<file path="src/rtl/ex_alu1_wb_arbiter_pkg.sv">
// Shared definitions for the ALU1/divider writeback arbiter: payload layout
// and grant encoding.
package ex_alu1_wb_arbiter_pkg;

    localparam int TAG_W           = 6;
    localparam int REGNAME_W       = 6;
    localparam int DATA_W          = 32;
    localparam int FLAG_W          = 5;
    localparam int FLAGS_REGNAME_W = 4;

    typedef struct packed {
        logic [TAG_W-1:0]           commit_tag;
        logic                       sysreg;
        logic [REGNAME_W-1:0]       regname;
        logic                       writeback;
        logic [DATA_W-1:0]          data;
        logic [FLAG_W-1:0]          flag;
        logic                       flags_writeback;
        logic [FLAGS_REGNAME_W-1:0] flags_regname;
    } wb_payload_t;

    localparam int PAYLOAD_W = $bits(wb_payload_t);

    typedef enum logic [1:0] {
        GRANT_NONE = 2'd0,
        GRANT_ALU  = 2'd1,
        GRANT_DIV  = 2'd2
    } grant_t;

    // Divider results always write a GPR and never touch the flags.
    function automatic wb_payload_t div_to_wb(
        input logic [TAG_W-1:0]     tag,
        input logic                 sysreg,
        input logic [REGNAME_W-1:0] regname,
        input logic [DATA_W-1:0]    data
    );
        wb_payload_t p;
        p.commit_tag      = tag;
        p.sysreg          = sysreg;
        p.regname         = regname;
        p.writeback       = 1'b1;
        p.data            = data;
        p.flag            = '0;
        p.flags_writeback = 1'b0;
        p.flags_regname   = '0;
        return p;
    endfunction

endpackage

</file>
<file path="src/rtl/ex_alu1_wb_fifo.sv">
// Small synchronous FIFO holding ALU results that lost arbitration.
// Reset and clear both empty it; contents are not reset.
module ex_alu1_wb_fifo
    import ex_alu1_wb_arbiter_pkg::*;
#(
    parameter int P_WIDTH = PAYLOAD_W,
    parameter int P_DEPTH = 2
) (
    input  logic                           iCLOCK,
    input  logic                           iRESET_SYNC,
    input  logic                           clear,
    input  logic                           push,
    input  logic [P_WIDTH-1:0]             push_data,
    input  logic                           pop,
    output logic [P_WIDTH-1:0]             head_data,
    output logic [$clog2(P_DEPTH+1)-1:0]   count
);

    localparam int PW = (P_DEPTH > 1) ? $clog2(P_DEPTH) : 1;

    logic [P_WIDTH-1:0] mem [P_DEPTH];
    logic [PW-1:0]      rd_ptr;
    logic [PW-1:0]      wr_ptr;

    // Pointers wrap explicitly so non-power-of-two depths work.
    function automatic logic [PW-1:0] wrap_inc(input logic [PW-1:0] p);
        return (p == PW'(P_DEPTH - 1)) ? '0 : p + 1'b1;
    endfunction

    always_ff @(posedge iCLOCK) begin
        if (push) begin
            mem[wr_ptr] <= push_data;
        end
    end

    always_ff @(posedge iCLOCK) begin
        if (iRESET_SYNC || clear) begin
            rd_ptr <= '0;
            wr_ptr <= '0;
            count  <= '0;
        end else begin
            if (push) begin
                wr_ptr <= wrap_inc(wr_ptr);
            end
            if (pop) begin
                rd_ptr <= wrap_inc(rd_ptr);
            end
            case ({push, pop})
                2'b10:   count <= count + 1'b1;
                2'b01:   count <= count - 1'b1;
                default: count <= count;
            endcase
        end
    end

    assign head_data = mem[rd_ptr];

endmodule

</file>
<file path="src/rtl/ex_alu1_wb_arbiter.sv">
// Merges the single-cycle ALU1 result stream and the divider result stream
// onto one registered writeback port, bounding divider bursts to avoid ALU starvation.
module ex_alu1_wb_arbiter
    import ex_alu1_wb_arbiter_pkg::*;
#(
    parameter int P_ALU_DEPTH = 2,
    parameter int P_DIV_BURST = 4
) (
    input  logic        iCLOCK,
    input  logic        iRESET_SYNC,
    input  logic        iFREE_EX,
    input  logic        iALU_VALID,
    input  logic [5:0]  iALU_COMMIT_TAG,
    input  logic        iALU_SYSREG,
    input  logic [5:0]  iALU_REGNAME,
    input  logic        iALU_WRITEBACK,
    input  logic [31:0] iALU_DATA,
    input  logic [4:0]  iALU_FLAG,
    input  logic        iALU_FLAGS_WRITEBACK,
    input  logic [3:0]  iALU_FLAGS_REGNAME,
    output logic        oALU_LOCK,
    input  logic        iDIV_VALID,
    input  logic [5:0]  iDIV_COMMIT_TAG,
    input  logic        iDIV_SYSREG,
    input  logic [5:0]  iDIV_REGNAME,
    input  logic [31:0] iDIV_DATA,
    output logic        oDIV_BUSY,
    output logic        oWB_VALID,
    output logic [5:0]  oWB_COMMIT_TAG,
    output logic        oWB_SYSREG,
    output logic [5:0]  oWB_REGNAME,
    output logic        oWB_WRITEBACK,
    output logic [31:0] oWB_DATA,
    output logic [4:0]  oWB_FLAG,
    output logic        oWB_FLAGS_WRITEBACK,
    output logic [3:0]  oWB_FLAGS_REGNAME
);

    localparam int CW = $clog2(P_ALU_DEPTH + 1);
    localparam int BW = $clog2(P_DIV_BURST + 1);

    logic [CW-1:0] alu_count;
    logic [BW-1:0] burst_cnt;
    wb_payload_t   alu_live;
    wb_payload_t   alu_head;
    wb_payload_t   alu_cand_data;
    wb_payload_t   div_data;
    wb_payload_t   wb_q;
    logic          wb_valid_q;
    grant_t        grant;
    logic          active;
    logic          queue_empty;
    logic          alu_cand;
    logic          burst_limit;
    logic          alu_accept;
    logic          fifo_push;
    logic          fifo_pop;

    assign alu_live = {iALU_COMMIT_TAG, iALU_SYSREG, iALU_REGNAME, iALU_WRITEBACK,
                       iALU_DATA, iALU_FLAG, iALU_FLAGS_WRITEBACK, iALU_FLAGS_REGNAME};
    assign div_data = div_to_wb(iDIV_COMMIT_TAG, iDIV_SYSREG, iDIV_REGNAME, iDIV_DATA);

    // Reset and flush cycles neither grant nor accept anything.
    assign active        = !iRESET_SYNC && !iFREE_EX;
    assign queue_empty   = (alu_count == '0);
    assign alu_cand      = active && (!queue_empty || iALU_VALID);
    assign alu_cand_data = queue_empty ? alu_live : alu_head;
    assign burst_limit   = (burst_cnt == BW'(P_DIV_BURST));
    assign oDIV_BUSY     = alu_cand && burst_limit;

    always_comb begin
        grant = GRANT_NONE;
        if (active && iDIV_VALID && !oDIV_BUSY) begin
            grant = GRANT_DIV;
        end else if (alu_cand) begin
            grant = GRANT_ALU;
        end
    end

    // Locking one entry early keeps a same-cycle enqueue from overflowing.
    assign oALU_LOCK  = active && ((alu_count == CW'(P_ALU_DEPTH)) ||
                        ((alu_count == CW'(P_ALU_DEPTH - 1)) && (grant == GRANT_DIV)));
    assign alu_accept = active && iALU_VALID && !oALU_LOCK;
    assign fifo_push  = alu_accept && !((grant == GRANT_ALU) && queue_empty);
    assign fifo_pop   = (grant == GRANT_ALU) && !queue_empty;

    ex_alu1_wb_fifo #(
        .P_WIDTH (PAYLOAD_W),
        .P_DEPTH (P_ALU_DEPTH)
    ) u_alu_fifo (
        .iCLOCK      (iCLOCK),
        .iRESET_SYNC (iRESET_SYNC),
        .clear       (iFREE_EX),
        .push        (fifo_push),
        .push_data   (alu_live),
        .pop         (fifo_pop),
        .head_data   (alu_head),
        .count       (alu_count)
    );

    always_ff @(posedge iCLOCK) begin
        if (iRESET_SYNC || iFREE_EX) begin
            burst_cnt <= '0;
        end else if ((grant == GRANT_DIV) && alu_cand) begin
            if (!burst_limit) begin
                burst_cnt <= burst_cnt + 1'b1;
            end
        end else begin
            burst_cnt <= '0;
        end
    end

    // Payload holds its last value whenever nothing is granted.
    always_ff @(posedge iCLOCK) begin
        if (iRESET_SYNC) begin
            wb_valid_q <= 1'b0;
            wb_q       <= '0;
        end else if (iFREE_EX) begin
            wb_valid_q <= 1'b0;
        end else begin
            case (grant)
                GRANT_DIV: begin
                    wb_valid_q <= 1'b1;
                    wb_q       <= div_data;
                end
                GRANT_ALU: begin
                    wb_valid_q <= 1'b1;
                    wb_q       <= alu_cand_data;
                end
                default: wb_valid_q <= 1'b0;
            endcase
        end
    end

    assign oWB_VALID           = wb_valid_q;
    assign oWB_COMMIT_TAG      = wb_q.commit_tag;
    assign oWB_SYSREG          = wb_q.sysreg;
    assign oWB_REGNAME         = wb_q.regname;
    assign oWB_WRITEBACK       = wb_q.writeback;
    assign oWB_DATA            = wb_q.data;
    assign oWB_FLAG            = wb_q.flag;
    assign oWB_FLAGS_WRITEBACK = wb_q.flags_writeback;
    assign oWB_FLAGS_REGNAME   = wb_q.flags_regname;

endmodule

</file>
<file path="config.mk">
export PLATFORM = ihp-sg13g2
export DESIGN_NAME = ex_alu1_wb_arbiter
export DESIGN_NICKNAME = d
export VERILOG_FILES = /design/src/rtl/ex_alu1_wb_arbiter_pkg.sv /design/src/rtl/ex_alu1_wb_fifo.sv /design/src/rtl/ex_alu1_wb_arbiter.sv
export SDC_FILE = /design/constraint.sdc
export NUM_CORES = 1
export LEC_CHECK = 0
export ABC_AREA = 0
export BUFFER_PORTS_ARGS = -buffer_cell sg13g2_buf_2
export CORE_AREA = 18 18 271 198
export CTS_CLUSTER_DIAMETER = 30
export DETAILED_ROUTE_END_ITERATION = 8
export DIE_AREA = 0 0 289 216
export SETUP_SLACK_MARGIN = 0.3
export SYNTH_ARGS = -nofsm -noshare
export SYNTH_HDL_FRONTEND = slang
export SYNTH_SLANG_ARGS = --single-unit
</file>
<file path="constraint.sdc">
create_clock -name iCLOCK -period 1.8 [get_ports iCLOCK]
set_clock_uncertainty 0.2 [all_clocks]
set_input_delay 0.18 -clock iCLOCK [delete_from_list [all_inputs] [get_ports iCLOCK]]
set_output_delay 0.18 -clock iCLOCK [all_outputs]
set_load 0.005 [all_outputs]
</file>
* Yosys cells after proc, flatten, opt, wreduce, memory -nomap -nowiden *
Memories as Yosys holds them, arrays and structs flattened. A register that Yosys moved wholly into a read port is not among the register bits.
Index checks and enable logic that the tools add are counted.

storage, ports and cells
  flip-flop bits (word level) = 64
  RAM bits = 112
  input port bits = 106
  output and inout port bits = 59
  logic and storage cells = 69
  memories = 1

memories
  memory          depth  bits a word  read ports  clocked after memory_dff  write ports  line                   RTL
  u_alu_fifo.mem  2      56           1           1                         1            ex_alu1_wb_fifo.sv:21  logic [P_WIDTH-1:0] mem [P_DEPTH];

cells by class
  $add $sub $neg = 5
  eq/ne operators = 7
  muxes and demuxes = 12
  bitwise gates (word level) = 2
  reduce and logical (&&, ||, !) cells = 29

operators by type and width
  kind                                                                    count
  56-bit one-hot mux with 2 select lines                                  1
  56-bit 2-to-1 mux                                                       1
  1-bit logical AND                                                       13
  1-bit 2-to-1 mux                                                        8
  2-bit by 1-bit equality test with 1-bit output (second input constant)  3
  2-bit equality test (second input constant)                             3
  1-bit zero test                                                         6
  2-bit OR reduction                                                      3
  2-bit one-hot mux with 2 select lines                                   1
  2-bit nonzero test                                                      2
  3-bit by 1-bit adder with 3-bit output (second input constant)          1
  3-bit equality test (second input constant)                             1
  1-bit logical OR                                                        3
  1-bit adder (second input constant)                                     2
  2-bit by 1-bit adder with 2-bit output (second input constant)          1
  2-bit zero test                                                         1
  2-bit 2-to-1 mux                                                        1
  1-bit NOT                                                               2
  2-bit AND reduction                                                     1
  2-bit by 1-bit subtractor with 2-bit output (second input constant)     1

* Logic depth before layout (Yosys ltp) *
Gate-level depths: netlist (run 1).

  depth after elaboration = 17
  mapped depth = 11
  gate-level depth less buffers = 7

* Modules after synthesis *
A second synthesis (run 1) with hierarchy kept.

unflattened totals
  cells, all modules = 811
  area total of the unflattened synthesis = 16941.0 um^2

modules (own cells, without submodules)
  module              times used  cells each  area each (um^2)  seq. area each (um^2)
  ex_alu1_wb_fifo     1           322         9454.8            5731.7
  ex_alu1_wb_arbiter  1           489         7486.2            2939.3

* Worst setup path after synthesis (run 1) *
Ideal clock, no wire load.

  path kind = register -> register
  start point = register burst_cnt[2]
  end point = memory u_alu_fifo.mem[0][23] (netlist bit)
  setup time = 118 ps
  arrival time = 1054 ps
  path slack = 429 ps
  stages on the path, launching flop included = 9
  period minus slack after synthesis = 1371 ps
  cells stage by stage = dfrbpq_1 > nor2b_2 > a21oi_2 > xnor2_1 > or3_1 > buf_4 > buf_16 > buf_16 > mux2_1

on the way
  longest elaborated chain between the ends = 14
  elaborated cells on any way between the ends = 17
  classes of those cells = eq/ne: 3; mux: 3; reduce/logical: 11

ends and longest elaborated chain
  what                                      line                       RTL
  from (decl)                               ex_alu1_wb_arbiter.sv:43   logic [BW-1:0] burst_cnt;
  from (signal assigned)                    ex_alu1_wb_arbiter.sv:106  burst_cnt <= burst_cnt + 1'b1;
  3-bit equality test *                     ex_alu1_wb_arbiter.sv:68   assign burst_limit = (burst_cnt == BW'(P_DIV_BURST));
  1-bit logical AND *                       ex_alu1_wb_arbiter.sv:69   assign oDIV_BUSY = alu_cand && burst_limit;
  1-bit zero test *                         ex_alu1_wb_arbiter.sv:73   if (active && iDIV_VALID && !oDIV_BUSY) begin
  1-bit logical AND *                       ex_alu1_wb_arbiter.sv:73
  2-bit 2-to-1 mux *                        ex_alu1_wb_arbiter.sv:73
  2-bit equality test                       ex_alu1_wb_arbiter.sv:82   ((alu_count == CW'(P_ALU_DEPTH - 1)) && (grant == GRANT_DIV)));
  1-bit logical AND                         ex_alu1_wb_arbiter.sv:82
  1-bit logical OR                          ex_alu1_wb_arbiter.sv:81   assign oALU_LOCK = active && ((alu_count == CW'(P_ALU_DEPTH)) ||
  1-bit logical AND                         ex_alu1_wb_arbiter.sv:81
  1-bit zero test                           ex_alu1_wb_arbiter.sv:83   assign alu_accept = active && iALU_VALID && !oALU_LOCK;
  1-bit logical AND                         ex_alu1_wb_arbiter.sv:83
  1-bit logical AND *                       ex_alu1_wb_arbiter.sv:84   assign fifo_push = alu_accept && !((grant == GRANT_ALU) && queue_empty);
  1-bit 2-to-1 mux *                        ex_alu1_wb_fifo.sv:31      if (push) begin
  1-bit 2-to-1 mux (implied by the code) *  ex_alu1_wb_fifo.sv:32      mem[wr_ptr] <= push_data;
  to (decl)                                 ex_alu1_wb_fifo.sv:21

Mark *: on every way between the ends. The rest lies on a longest branch, timed or not.

* Final worst setup path (run 1) *
  start point = register burst_cnt[2]
  end point = register u_alu_fifo.count[0]

on the way
  longest elaborated chain between the ends = 14
  elaborated cells on any way between the ends = 20
  classes of those cells = eq/ne: 5; mux: 2; reduce/logical: 13

ends and longest elaborated chain
  what                                                                                          line                      RTL
  3-bit equality test *                                                                         ex_alu1_wb_arbiter.sv:68
  1-bit logical AND *                                                                           ex_alu1_wb_arbiter.sv:69
  1-bit zero test *                                                                             ex_alu1_wb_arbiter.sv:73
  1-bit logical AND *                                                                           ex_alu1_wb_arbiter.sv:73
  2-bit 2-to-1 mux *                                                                            ex_alu1_wb_arbiter.sv:73
  2-bit equality test                                                                           ex_alu1_wb_arbiter.sv:82
  1-bit logical AND                                                                             ex_alu1_wb_arbiter.sv:82
  1-bit logical OR                                                                              ex_alu1_wb_arbiter.sv:81
  1-bit logical AND                                                                             ex_alu1_wb_arbiter.sv:81
  1-bit zero test                                                                               ex_alu1_wb_arbiter.sv:83
  1-bit logical AND                                                                             ex_alu1_wb_arbiter.sv:83
  1-bit logical AND                                                                             ex_alu1_wb_arbiter.sv:84
  2-bit by 1-bit equality test with 1-bit output / 2-bit equality test (equally long branches)  ex_alu1_wb_fifo.sv:48     case ({push, pop})
  2-bit one-hot mux with 2 select lines / 2-bit nonzero test (equally long branches)            n/a
  to (signal assigned)                                                                          ex_alu1_wb_fifo.sv:49     2'b10: count <= count + 1'b1;
  to (signal assigned)                                                                          ex_alu1_wb_fifo.sv:50     2'b01: count <= count - 1'b1;
  to (signal assigned)                                                                          ex_alu1_wb_fifo.sv:51     default: count <= count;
  to (decl)                                                                                     ex_alu1_wb_fifo.sv:16     output logic [$clog2(P_DEPTH+1)-1:0] count

Marked as above.
A chain may end at the register's enable or synchronous reset.

==> results of run 1 <==
## power by group through the flow
stage / logic, uW / clock network [uW] / registers (uW)
floorplan: 655 / 0 / 6210
global route: 1290 / 4200 / 6270
CTS: 1110 / 4020 / 6230
finish: 1180 / 3960 / 6230
detailed placement: 935 / 0 / 6270
global placement: 926 / 0 / 6250
## logic make-up (layout without fill, tap and decap cells)
family,count (synthesis),after routing,share of synthesized area (%)
XOR/XNOR,3,3,0.282
other,1,177,0.0470
AND/OR/NAND/NOR,142,142,7.83
buffers and inverters,93,520,7.29
multiplexers,149,149,17.5
AO/OA/AOI/OAI,155,155,10.9
flip-flops,177,177,56.1
## cell usage in the layout, fill, tap and decap left out, types with 2 or more instances in the layout
cell           synthesis  routed
inv_1                 30      45
a21oi_2                2       8
buf_16                 4      37
or3_1                  2       2
nand2_1               46      46
nor2_1                22      20
nor2b_1               21      21
nor3_1                15      15
dfrbpq_2               0       2
buf_1                 21      82
nand2_2                2       2
nor2_2                 3       5
nand2b_1               4       4
tiehi                  1     177
dfrbpq_1             177     175
buf_8                 18      57
o21ai_1               24      24
buf_4                  4       7
nor4_2                 1       2
buf_2                 15     185
a21oi_1               49      43
mux2_1               149     149
a22oi_1               45      45
nor4_1                 3       2
nand3_1               20      20
a221oi_1              35      35
xnor2_1                3       3
dlygate4sd3_1          0     106
## worst max-delay path: stages, from the launching register on
cell,delay (ps)
dfrbpq_1,200
nand2b_1,100
o21ai_1,190
nor2_2,70
buf_2,80
buf_1,70
buf_1,70
buf_1,60
buf_1,60
buf_1,70
buf_1,60
buf_1,70
buf_2,80
a21oi_2,60
a21oi_1,60
## repair_timing
| item | CTS | global route |
|---|---|---|
| hold endpoints to repair | 173 | 0 |
| pin swaps | 12 | 47 |
| gates resized for setup | 41 | 82 |
| setup endpoints to repair | 151 | 157 |
| hold buffers | 106 | 0 |
| setup buffers | 35 | 21 |
## per-stage QoR
step / utilization (%) / power [uW] / hold WS (ps)
floorplan: - / 6870 / 68.2
global placement: 40.6 / 7180 / 72.2
detailed placement: 40.6 / 7200 / 78.6
CTS: 49.0 / 11400 / 11.0
global route: 51.4 / 11800 / 37.7
finish: 51.4 / 11400 / 30.8
## metal layers
layer / global-route usage [%] / vias to the layer above
Metal1: - / 3768
Metal2: 16.8 / 3110
Metal3: 12.1 / 45
Metal4: 0 / 0
Metal5: 0 / -
## synth_stat cells
cell	number	share of area, %
mux2_1	149	17
tiehi	1	0.047
or3_1	2	0.16
buf_1	21	0.99
xnor2_1	3	0.28
buf_2	15	0.88
nor2_2	3	0.21
inv_4	1	0.070
a221oi_1	35	3.3
buf_8	18	2.7
o21ai_1	24	1.4
a21oi_2	2	0.19
nand3_1	20	1.2
a22oi_1	45	3.2
nand2b_1	4	0.23
nor4_1	3	0.21
nor3_1	15	0.88
buf_16	4	1.2
or2_1	1	0.059
nor2b_1	21	1.2
nand2_2	2	0.14
nor4_2	1	0.14
buf_4	4	0.38
a21oi_1	49	2.9
nor2b_2	1	0.082
inv_1	30	1.1
nor3_2	1	0.11
dfrbpq_1	177	56
nand2_1	46	2.2
nor2_1	22	1.0
## area by class of cell
cell class / count / area (um2) / share of cell area [%]
repair buffers: 425 / 5620 / 24.4
clock buffers: 49 / 1500 / 6.53
multi-input cells: 449 / 5700 / 24.7
tie cells: 177 / 1280 / 5.58
inverters: 31 / 174 / 0.756
flip-flops and latches: 177 / 8670 / 37.6
clock inverters: 15 / 81.6 / 0.354
## flip-flops by register name (all words and copies together) (netlist names), named ones only
| signal | count |
|---|---|
| oWB_COMMIT_TAG | 6 |
| oWB_REGNAME | 6 |
| oWB_VALID | 1 |
| burst_cnt | 3 |
| u_alu_fifo.wr_ptr | 1 |
| u_alu_fifo.rd_ptr | 1 |
| oWB_WRITEBACK | 1 |
| oWB_FLAG | 5 |
| u_alu_fifo.mem | 112 |
| oWB_FLAGS_REGNAME | 4 |
| oWB_DATA | 32 |
| oWB_SYSREG | 1 |
| u_alu_fifo.count | 2 |
| oWB_FLAGS_WRITEBACK | 1 |
## worst max-delay path by stage
stage                      start                     to  slack (ps)  cells after the start
detailed placement   iRESET_SYNC           oWB_DATA[24]         130                      8
global placement     iRESET_SYNC           oWB_DATA[31]         160                      7
CTS                 burst_cnt[1]              oALU_LOCK         230                      6
floorplan           burst_cnt[2]  u_alu_fifo.mem[0][23]         430                      8
global route        burst_cnt[1]              oALU_LOCK          70                      7
finish              burst_cnt[2]    u_alu_fifo.count[0]         160                     14
==> flow_summary.toml, run 1 <==
[cells_and_area]
antenna_cells = 0
drive_gt1_share_pct = 23.3
fin_area_um2 = 23000
fillerInstances = 2449
layout.cells.non_filler = 1323
area_growth_pct = 49.1
fin_nets = 1416

[yosys]
ys_ff_latch = 177
synth-warning-count = 1
synth_area_per_cell_um2 = 21.5
synth_seq_area_share_pct = 56.1
ys_types = 30
netlist_area_um2 = 15500
syn_inst = 720

[sta]
fin_crit_sh_pct = 90.9
post-route-min-period_ps = 1640
max_freq_mhz = 611
fanout_violations = 1
tightestPinTransition_ps = 264
rsz0062_at_grt = "yes"
drv_slew = 0
max_slew_margin_pct = 89.5
final_hold_viol_count = 0
finalSetupViolations = 0
timing.final.ws_setup_ps = 163
final.setup.tns_ps = 0

[floorplanning]
coreArea_um2 = 44900
start_util_pct = 34.4
die_width_um = 289
tap_cells = 0
die_height_um = 216
io_pins = 165
dieArea_um2 = 62400
rows = 47

[routing]
drtAntennaViolNets = 0
drt_iter0_drc = 311
maxUsedRoutingLayer = "Metal4"
wl_metal3_mm = 15.6
via_count = 6923
firstDrtPassIters = 4
detail_route.wl_per_cell_um = 26.0
drc = 0
wl_mm = 34.4
wl_metal4_um = 167
via_per_inst = 5.23
metal2Wirelength_mm = 18.6

[placed_design]
dpl.cell_count = 1097
dpl-instance-area_um2 = 18200
post-place-ws_ps = 132
globalplace.congestion = 0.547
place_hpwl_mm = 24.6
io_buffers = 164

[critical_path]
worstSetupEndpointType = "flop"
reg2reg_from = "burst_cnt[2]"
worst_r2r_path_depth = 14
r2r-end = "u_alu_fifo.count[0]"
r2r_slack_ps = 160
crit_required_ps = 1850
cp.arrival_ps = 1680
path_class = "reg2reg"
critical_path.max_fanout = 3
critPathLaunchType = "flop"

[clocking]
numClockSinks = 177
htreeDepth = 5
clkLatencyLatePin_ps = 370
cts_buffer_depth = 3
cts_tree = "done"
cts_buffers = 49
cts_root_buf = "buf_8"
clk_pin_slew_ps = 30

[global_routing]
grt_pass1_wl_mm = 52.2
grt_start_max_net_pins = 17
overflow = 0
grt_use_total_pct = 7.12
grt_pass1_vias = 7551
antenna_found_initial = 0

[worst_hold_path]
whs_endpoint = "u_alu_fifo.count[0]"
min_path_type = "in2reg"
worstHoldStart = "iFREE_EX"
holdPathStages = 4

[pwr]
p_switching_uw = 1920
comb_power_share_pct = 10.4
p_leak_uw = 1.57
max-vdd-ir-drop_v = 0.00383
p_per_area_nw_per_um2 = 493
pwr-share-clk_pct = 34.9
p_sw_share_pct = 16.9
intPower_uw = 9450
seq_power_share_pct = 54.8

[flow_run]
cap_violations = 0

[outcome]
status = "finished, violations left"
violations = "fanout limit"
Note: power is estimated with default switching activity, not from simulation.
==> run 2, diff against run 1 <==
clock period = 2.04 ns   (was 1.8 ns; I/O delays follow)
==> run 2 against run 1 <==
Effect of this change: the run still ends with fanout limit unresolved; worst setup slack improved by 190 ps; via count is 3.6% lower; count of clock-buffer cells in the layout did not move; core utilization decreased by 3.4 points; critical endpoint is now oWB_REGNAME[3]; highest routed layer unchanged.
==> flow_summary.toml, run 2 (synthesized netlist as in run 1, its figures left out) <==
[outcome]
status = "finished, violations left"
violations = "fanout limit"

[critical_path]
critical_path.max_fanout = 8
worstSetupEndpointType = "flop"
crit_required_ps = 2060
path_class = "in2reg"
cp.arrival_ps = 1700
critPathLaunchType = "primary input"

[cells_and_area]
mostFrequentLayoutCells = "184 x buf_2, 177 x tiehi, 176 x dfrbpq_1"
largest_reg_flops = 112
drive_gt1_share_pct = 20.8
regArea_um2 = 8670
area_growth_pct = 39.1
regMostFlops = "u_alu_fifo.mem"
antenna_cells = 0
fillerInstances = 2548
fin_nets = 1360
multi_input_area_um2 = 5660
mostFrequentLayoutCell = "buf_2"

[global_routing]
grt_start_max_net_pins = 17
overflow = 0
grt_pass1_vias = 7372
grt_use_total_pct = 6.95
grt_pass1_wl_mm = 51.1
antenna_found_initial = 0

[floorplanning]
die_width_um = 289
die_height_um = 216
coreArea_um2 = 44900
dieArea_um2 = 62400
start_util_pct = 34.4
tap_cells = 0
io_pins = 165
rows = 47

[worst_hold_path]
min_path_type = "reg2reg"

[clocking]
clk_pin_slew_ps = 30
numClockSinks = 177
clkLatencyLatePin_ps = 370
cts_buffer_depth = 3
cts_root_buf = "buf_8"
cts_buffers = 49
htreeDepth = 5
cts_tree = "done"

[sta]
rsz0062_at_grt = "yes"
final_hold_viol_count = 0
drv_slew = 0
fin_hold_ws_ps = 82.9
tightestPinTransition_ps = 250
finalSetupViolations = 0
final.setup.tns_ps = 0
max_slew_margin_pct = 90.0
fin_crit_sh_pct = 82.6
max_freq_mhz = 593
post-route-min-period_ps = 1690
fanout_violations = 1

[routing]
wl_mm = 33.5
drc = 0
via_count = 6674
firstDrtPassIters = 4
drtAntennaViolNets = 0
via_per_inst = 5.27
detail_route.wl_per_cell_um = 26.4
drt_iter0_drc = 279

[pwr]
p_per_area_nw_per_um2 = 463
p_leak_uw = 1.62
max-vdd-ir-drop_v = 0.00453

[placed_design]
place_hpwl_mm = 25.0
io_buffers = 164
globalplace.congestion = 0.551

[flow_run]
cap_violations = 0
## run 2: changes by cell type in the layout (fill, tap and decap cells not counted), sizes merged
cell,previous run,this run
buf,368,312
## run 2: stage by stage
step	worst slack (ps)	cell area (um2)	std cells	utilization, %	total power [uW]
4_1_cts	314	21400	1262	47.7	10000
3_3_place_gp	219	18000	1092	40.2	6330
3_5_place_dp	233	18000	1092	40.2	6350
2_1_floorplan	669	16700	896	-	6060
5_1_grt	285	21500	1267	47.9	10300
6_report	355	21500	1267	47.9	9960
## run 2: worst paths after layout
path,from,to,cells after the start,slack (ps)
setup / recovery,iALU_VALID,oWB_REGNAME[3],10,350
hold / removal,oWB_DATA[25],oWB_DATA[25],2,80
setup reg to reg,u_alu_fifo.count[1],u_alu_fifo.mem[1][23],8,390
hold reg to reg,oWB_DATA[25],oWB_DATA[25],2,80
## run 2: report_power, final
group / internal [uW] / switching, uW / total [uW]
sequential: 5340 / 155 / 5490
clock: 2350 / 1160 / 3510
combinational: 592 / 367 / 959
total: 8280 / 1680 / 9960
## run 2: metal layers
| layer | wire, um | global-route usage (%) | vias up | share of wire [%] |
|---|---|---|---|---|
| Metal1 | - | - | 3643 | - |
| Metal5 | 0 | 0 | - | 0 |
| Metal2 | 17400 | 15.8 | 2975 | 52 |
| Metal3 | 15900 | 12.3 | 56 | 47 |
| Metal4 | 261 | 0 | 0 | 0.78 |
## run 2: critical path, stage by stage
cell and delay (ps):
buf_2 70, dlygate4sd3_1 410, inv_1 100, nand2_2 100, o21ai_1 160, buf_4 170
buf_8 100, buf_1 150, a21oi_1 80, a221oi_1 160
## run 2: final cells by class
cell class | instances | area share [%]
repair buffers | 369 | 19.2
clock inverters | 15 | 0.380
inverters | 31 | 0.810
multi-input cells | 449 | 26.3
flip-flops and latches | 177 | 40.3
clock buffers | 49 | 7.00
tie cells | 177 | 5.98
## run 2: timing repair
action | in CTS | in global routing
resized for setup | 5 | 19
setup buffers | 0 | 5
setup endpoints to repair | 16 | 94
pin swaps | 0 | 5
hold buffers | 106 | 0
hold endpoints to repair | 176 | 0
==> run 3, diff against run 2 <==
clock period = 1.6 ns   (was 2.04 ns; I/O delays follow)
==> run 3 against run 2 <==
Effect of this change: the run still ends with fanout limit unresolved; register-to-register slack worse by 370 ps; global-route usage is 0.11 points higher; worst setup slack worse by 330 ps; routed wire length is 3.4% higher.
==> flow_summary.toml, run 3 (synthesized netlist as in run 1, its figures left out) <==
[placed_design]
dpl-instance-area_um2 = 18200
globalplace.congestion = 0.551
io_buffers = 164
dpl.cell_count = 1099
place_hpwl_mm = 25.1

[flow_run]
cap_violations = 0

[pwr]
p_per_area_nw_per_um2 = 546
seq_power_share_pct = 54.6
p_sw_share_pct = 16.9
p_leak_uw = 1.55
pwr-share-clk_pct = 34.9
p_switching_uw = 2170
max-vdd-ir-drop_v = 0.00492
intPower_uw = 10700
comb_power_share_pct = 10.5
power_uw = 12800

[sta]
max_slew_margin_pct = 91.4
fin_hold_ws_ps = 22.4
fin_crit_sh_pct = 98.6
finalSetupViolations = 0
max_freq_mhz = 634
drv_slew = 0
post-route-min-period_ps = 1580
final_hold_viol_count = 0
rsz0062_at_grt = "yes"
tightestPinTransition_ps = 217
fanout_violations = 1

[cells_and_area]
largest_reg_flops = 112
mostFrequentLayoutCells = "186 x buf_2, 177 x tiehi, 172 x dfrbpq_1"
area_growth_pct = 52.1
layout.cells.non_filler = 1330
fin_nets = 1423
multi_input_area_um2 = 5760
antenna_cells = 0
drive_gt1_share_pct = 25.9
fillerInstances = 2413
mostFrequentLayoutCell = "buf_2"
regMostFlops = "u_alu_fifo.mem"
fin_area_um2 = 23500
postLayoutCoreUtil_pct = 52.4
regArea_um2 = 8680

[global_routing]
grt_start_max_net_pins = 17
grt_pass1_vias = 7583
metal4_usage_pct = 0.151
antenna_found_initial = 0
grt_use_total_pct = 7.06
overflow = 0
top_usage_layer = "Metal2"
use_metal3_pct = 12.4
grtUsagemetal2_pct = 16.0
grt_pass1_wl_mm = 52.1

[outcome]
violations = "fanout limit"
status = "finished, violations left"

[critical_path]
critPathLaunchType = "flop"
crit_required_ps = 1640
worst_r2r_path_depth = 13
path_class = "reg2reg"
worstSetupEndpointType = "flop"
critical_path.max_fanout = 4
cp.arrival_ps = 1620

[floorplanning]
coreArea_um2 = 44900
tap_cells = 0
die_height_um = 216
start_util_pct = 34.4
rows = 47
die_width_um = 289
dieArea_um2 = 62400
io_pins = 165

[clocking]
cts_buffers = 49
cts_buffer_depth = 3
htreeDepth = 5
clkLatencyLatePin_ps = 370
numClockSinks = 177
cts_root_buf = "buf_8"
cts_tree = "done"
clk_pin_slew_ps = 30

[routing]
via_count = 6951
detail_route.wl_per_cell_um = 26.0
drt_iter0_drc = 321
drtAntennaViolNets = 0
via_per_inst = 5.23
firstDrtPassIters = 4
drc = 0
wl_mm = 34.6

[worst_hold_path]
min_path_type = "in2reg"
holdPathStages = 7
==> run 3: layout make-up <==
| type | count | area share [%] |
|---|---|---|
| Sequential cell | 177 | 36.9 |
| Timing Repair Buffer | 432 | 25.6 |
| Tie cell | 177 | 5.47 |
| Clock buffer | 49 | 6.40 |
| Inverter | 31 | 0.772 |
| Multi-Input combinational cell | 449 | 24.5 |
| Clock inverter | 15 | 0.347 |
==> run 3: what timing repair did <==
action	4_1_cts	5_1_grt
pin swaps	36	28
setup buffers	44	17
hold buffers	106	0
endpoints found under the setup margin	171	173
resized for setup	98	75
hold endpoints to repair	176	0
==> run 3: final timing paths <==
check                             end  slack [ps]         start
hold / removal            oWB_FLAG[4]          20      iFREE_EX
hold reg to reg          oWB_DATA[20]          80  oWB_DATA[20]
setup reg to reg  u_alu_fifo.count[1]          20  burst_cnt[1]
setup / recovery  u_alu_fifo.count[1]          20  burst_cnt[1]
==> run 3: power groups by stage <==
stage	combinational (uW)	sequential, uW	clock (uW)
finish	1350	7010	4470
global route	1470	7050	4740
CTS	1280	7000	4540
detailed placement	1040	7050	0
global placement	1040	7040	0
floorplan	742	6990	0
==> run 3: worst max-delay path: stages (launching register included) <==
cell,delay (ps)
dfrbpq_2,200
nand2b_1,100
o21ai_1,150
buf_1,110
buf_1,70
buf_1,70
buf_2,80
buf_2,80
buf_1,60
buf_1,60
buf_1,70
buf_1,80
nor3_2,40
nor3_2,80
==> run 3: per-stage QoR <==
step | setup TNS [ps] | worst slack, ps
floorplan | 0 | 230
CTS | 0 | 98.9
detailed placement | -359 | -61.3
global route | -104 | -53.4
global placement | -238 | -59.8
finish | 0 | 21.9
==> run 3: metal layers <==
metal	wire length [um]	vias up
Metal1	-	3773
Metal2	17900	3102
Metal3	16300	74
Metal4	445	2
Metal5	2	-
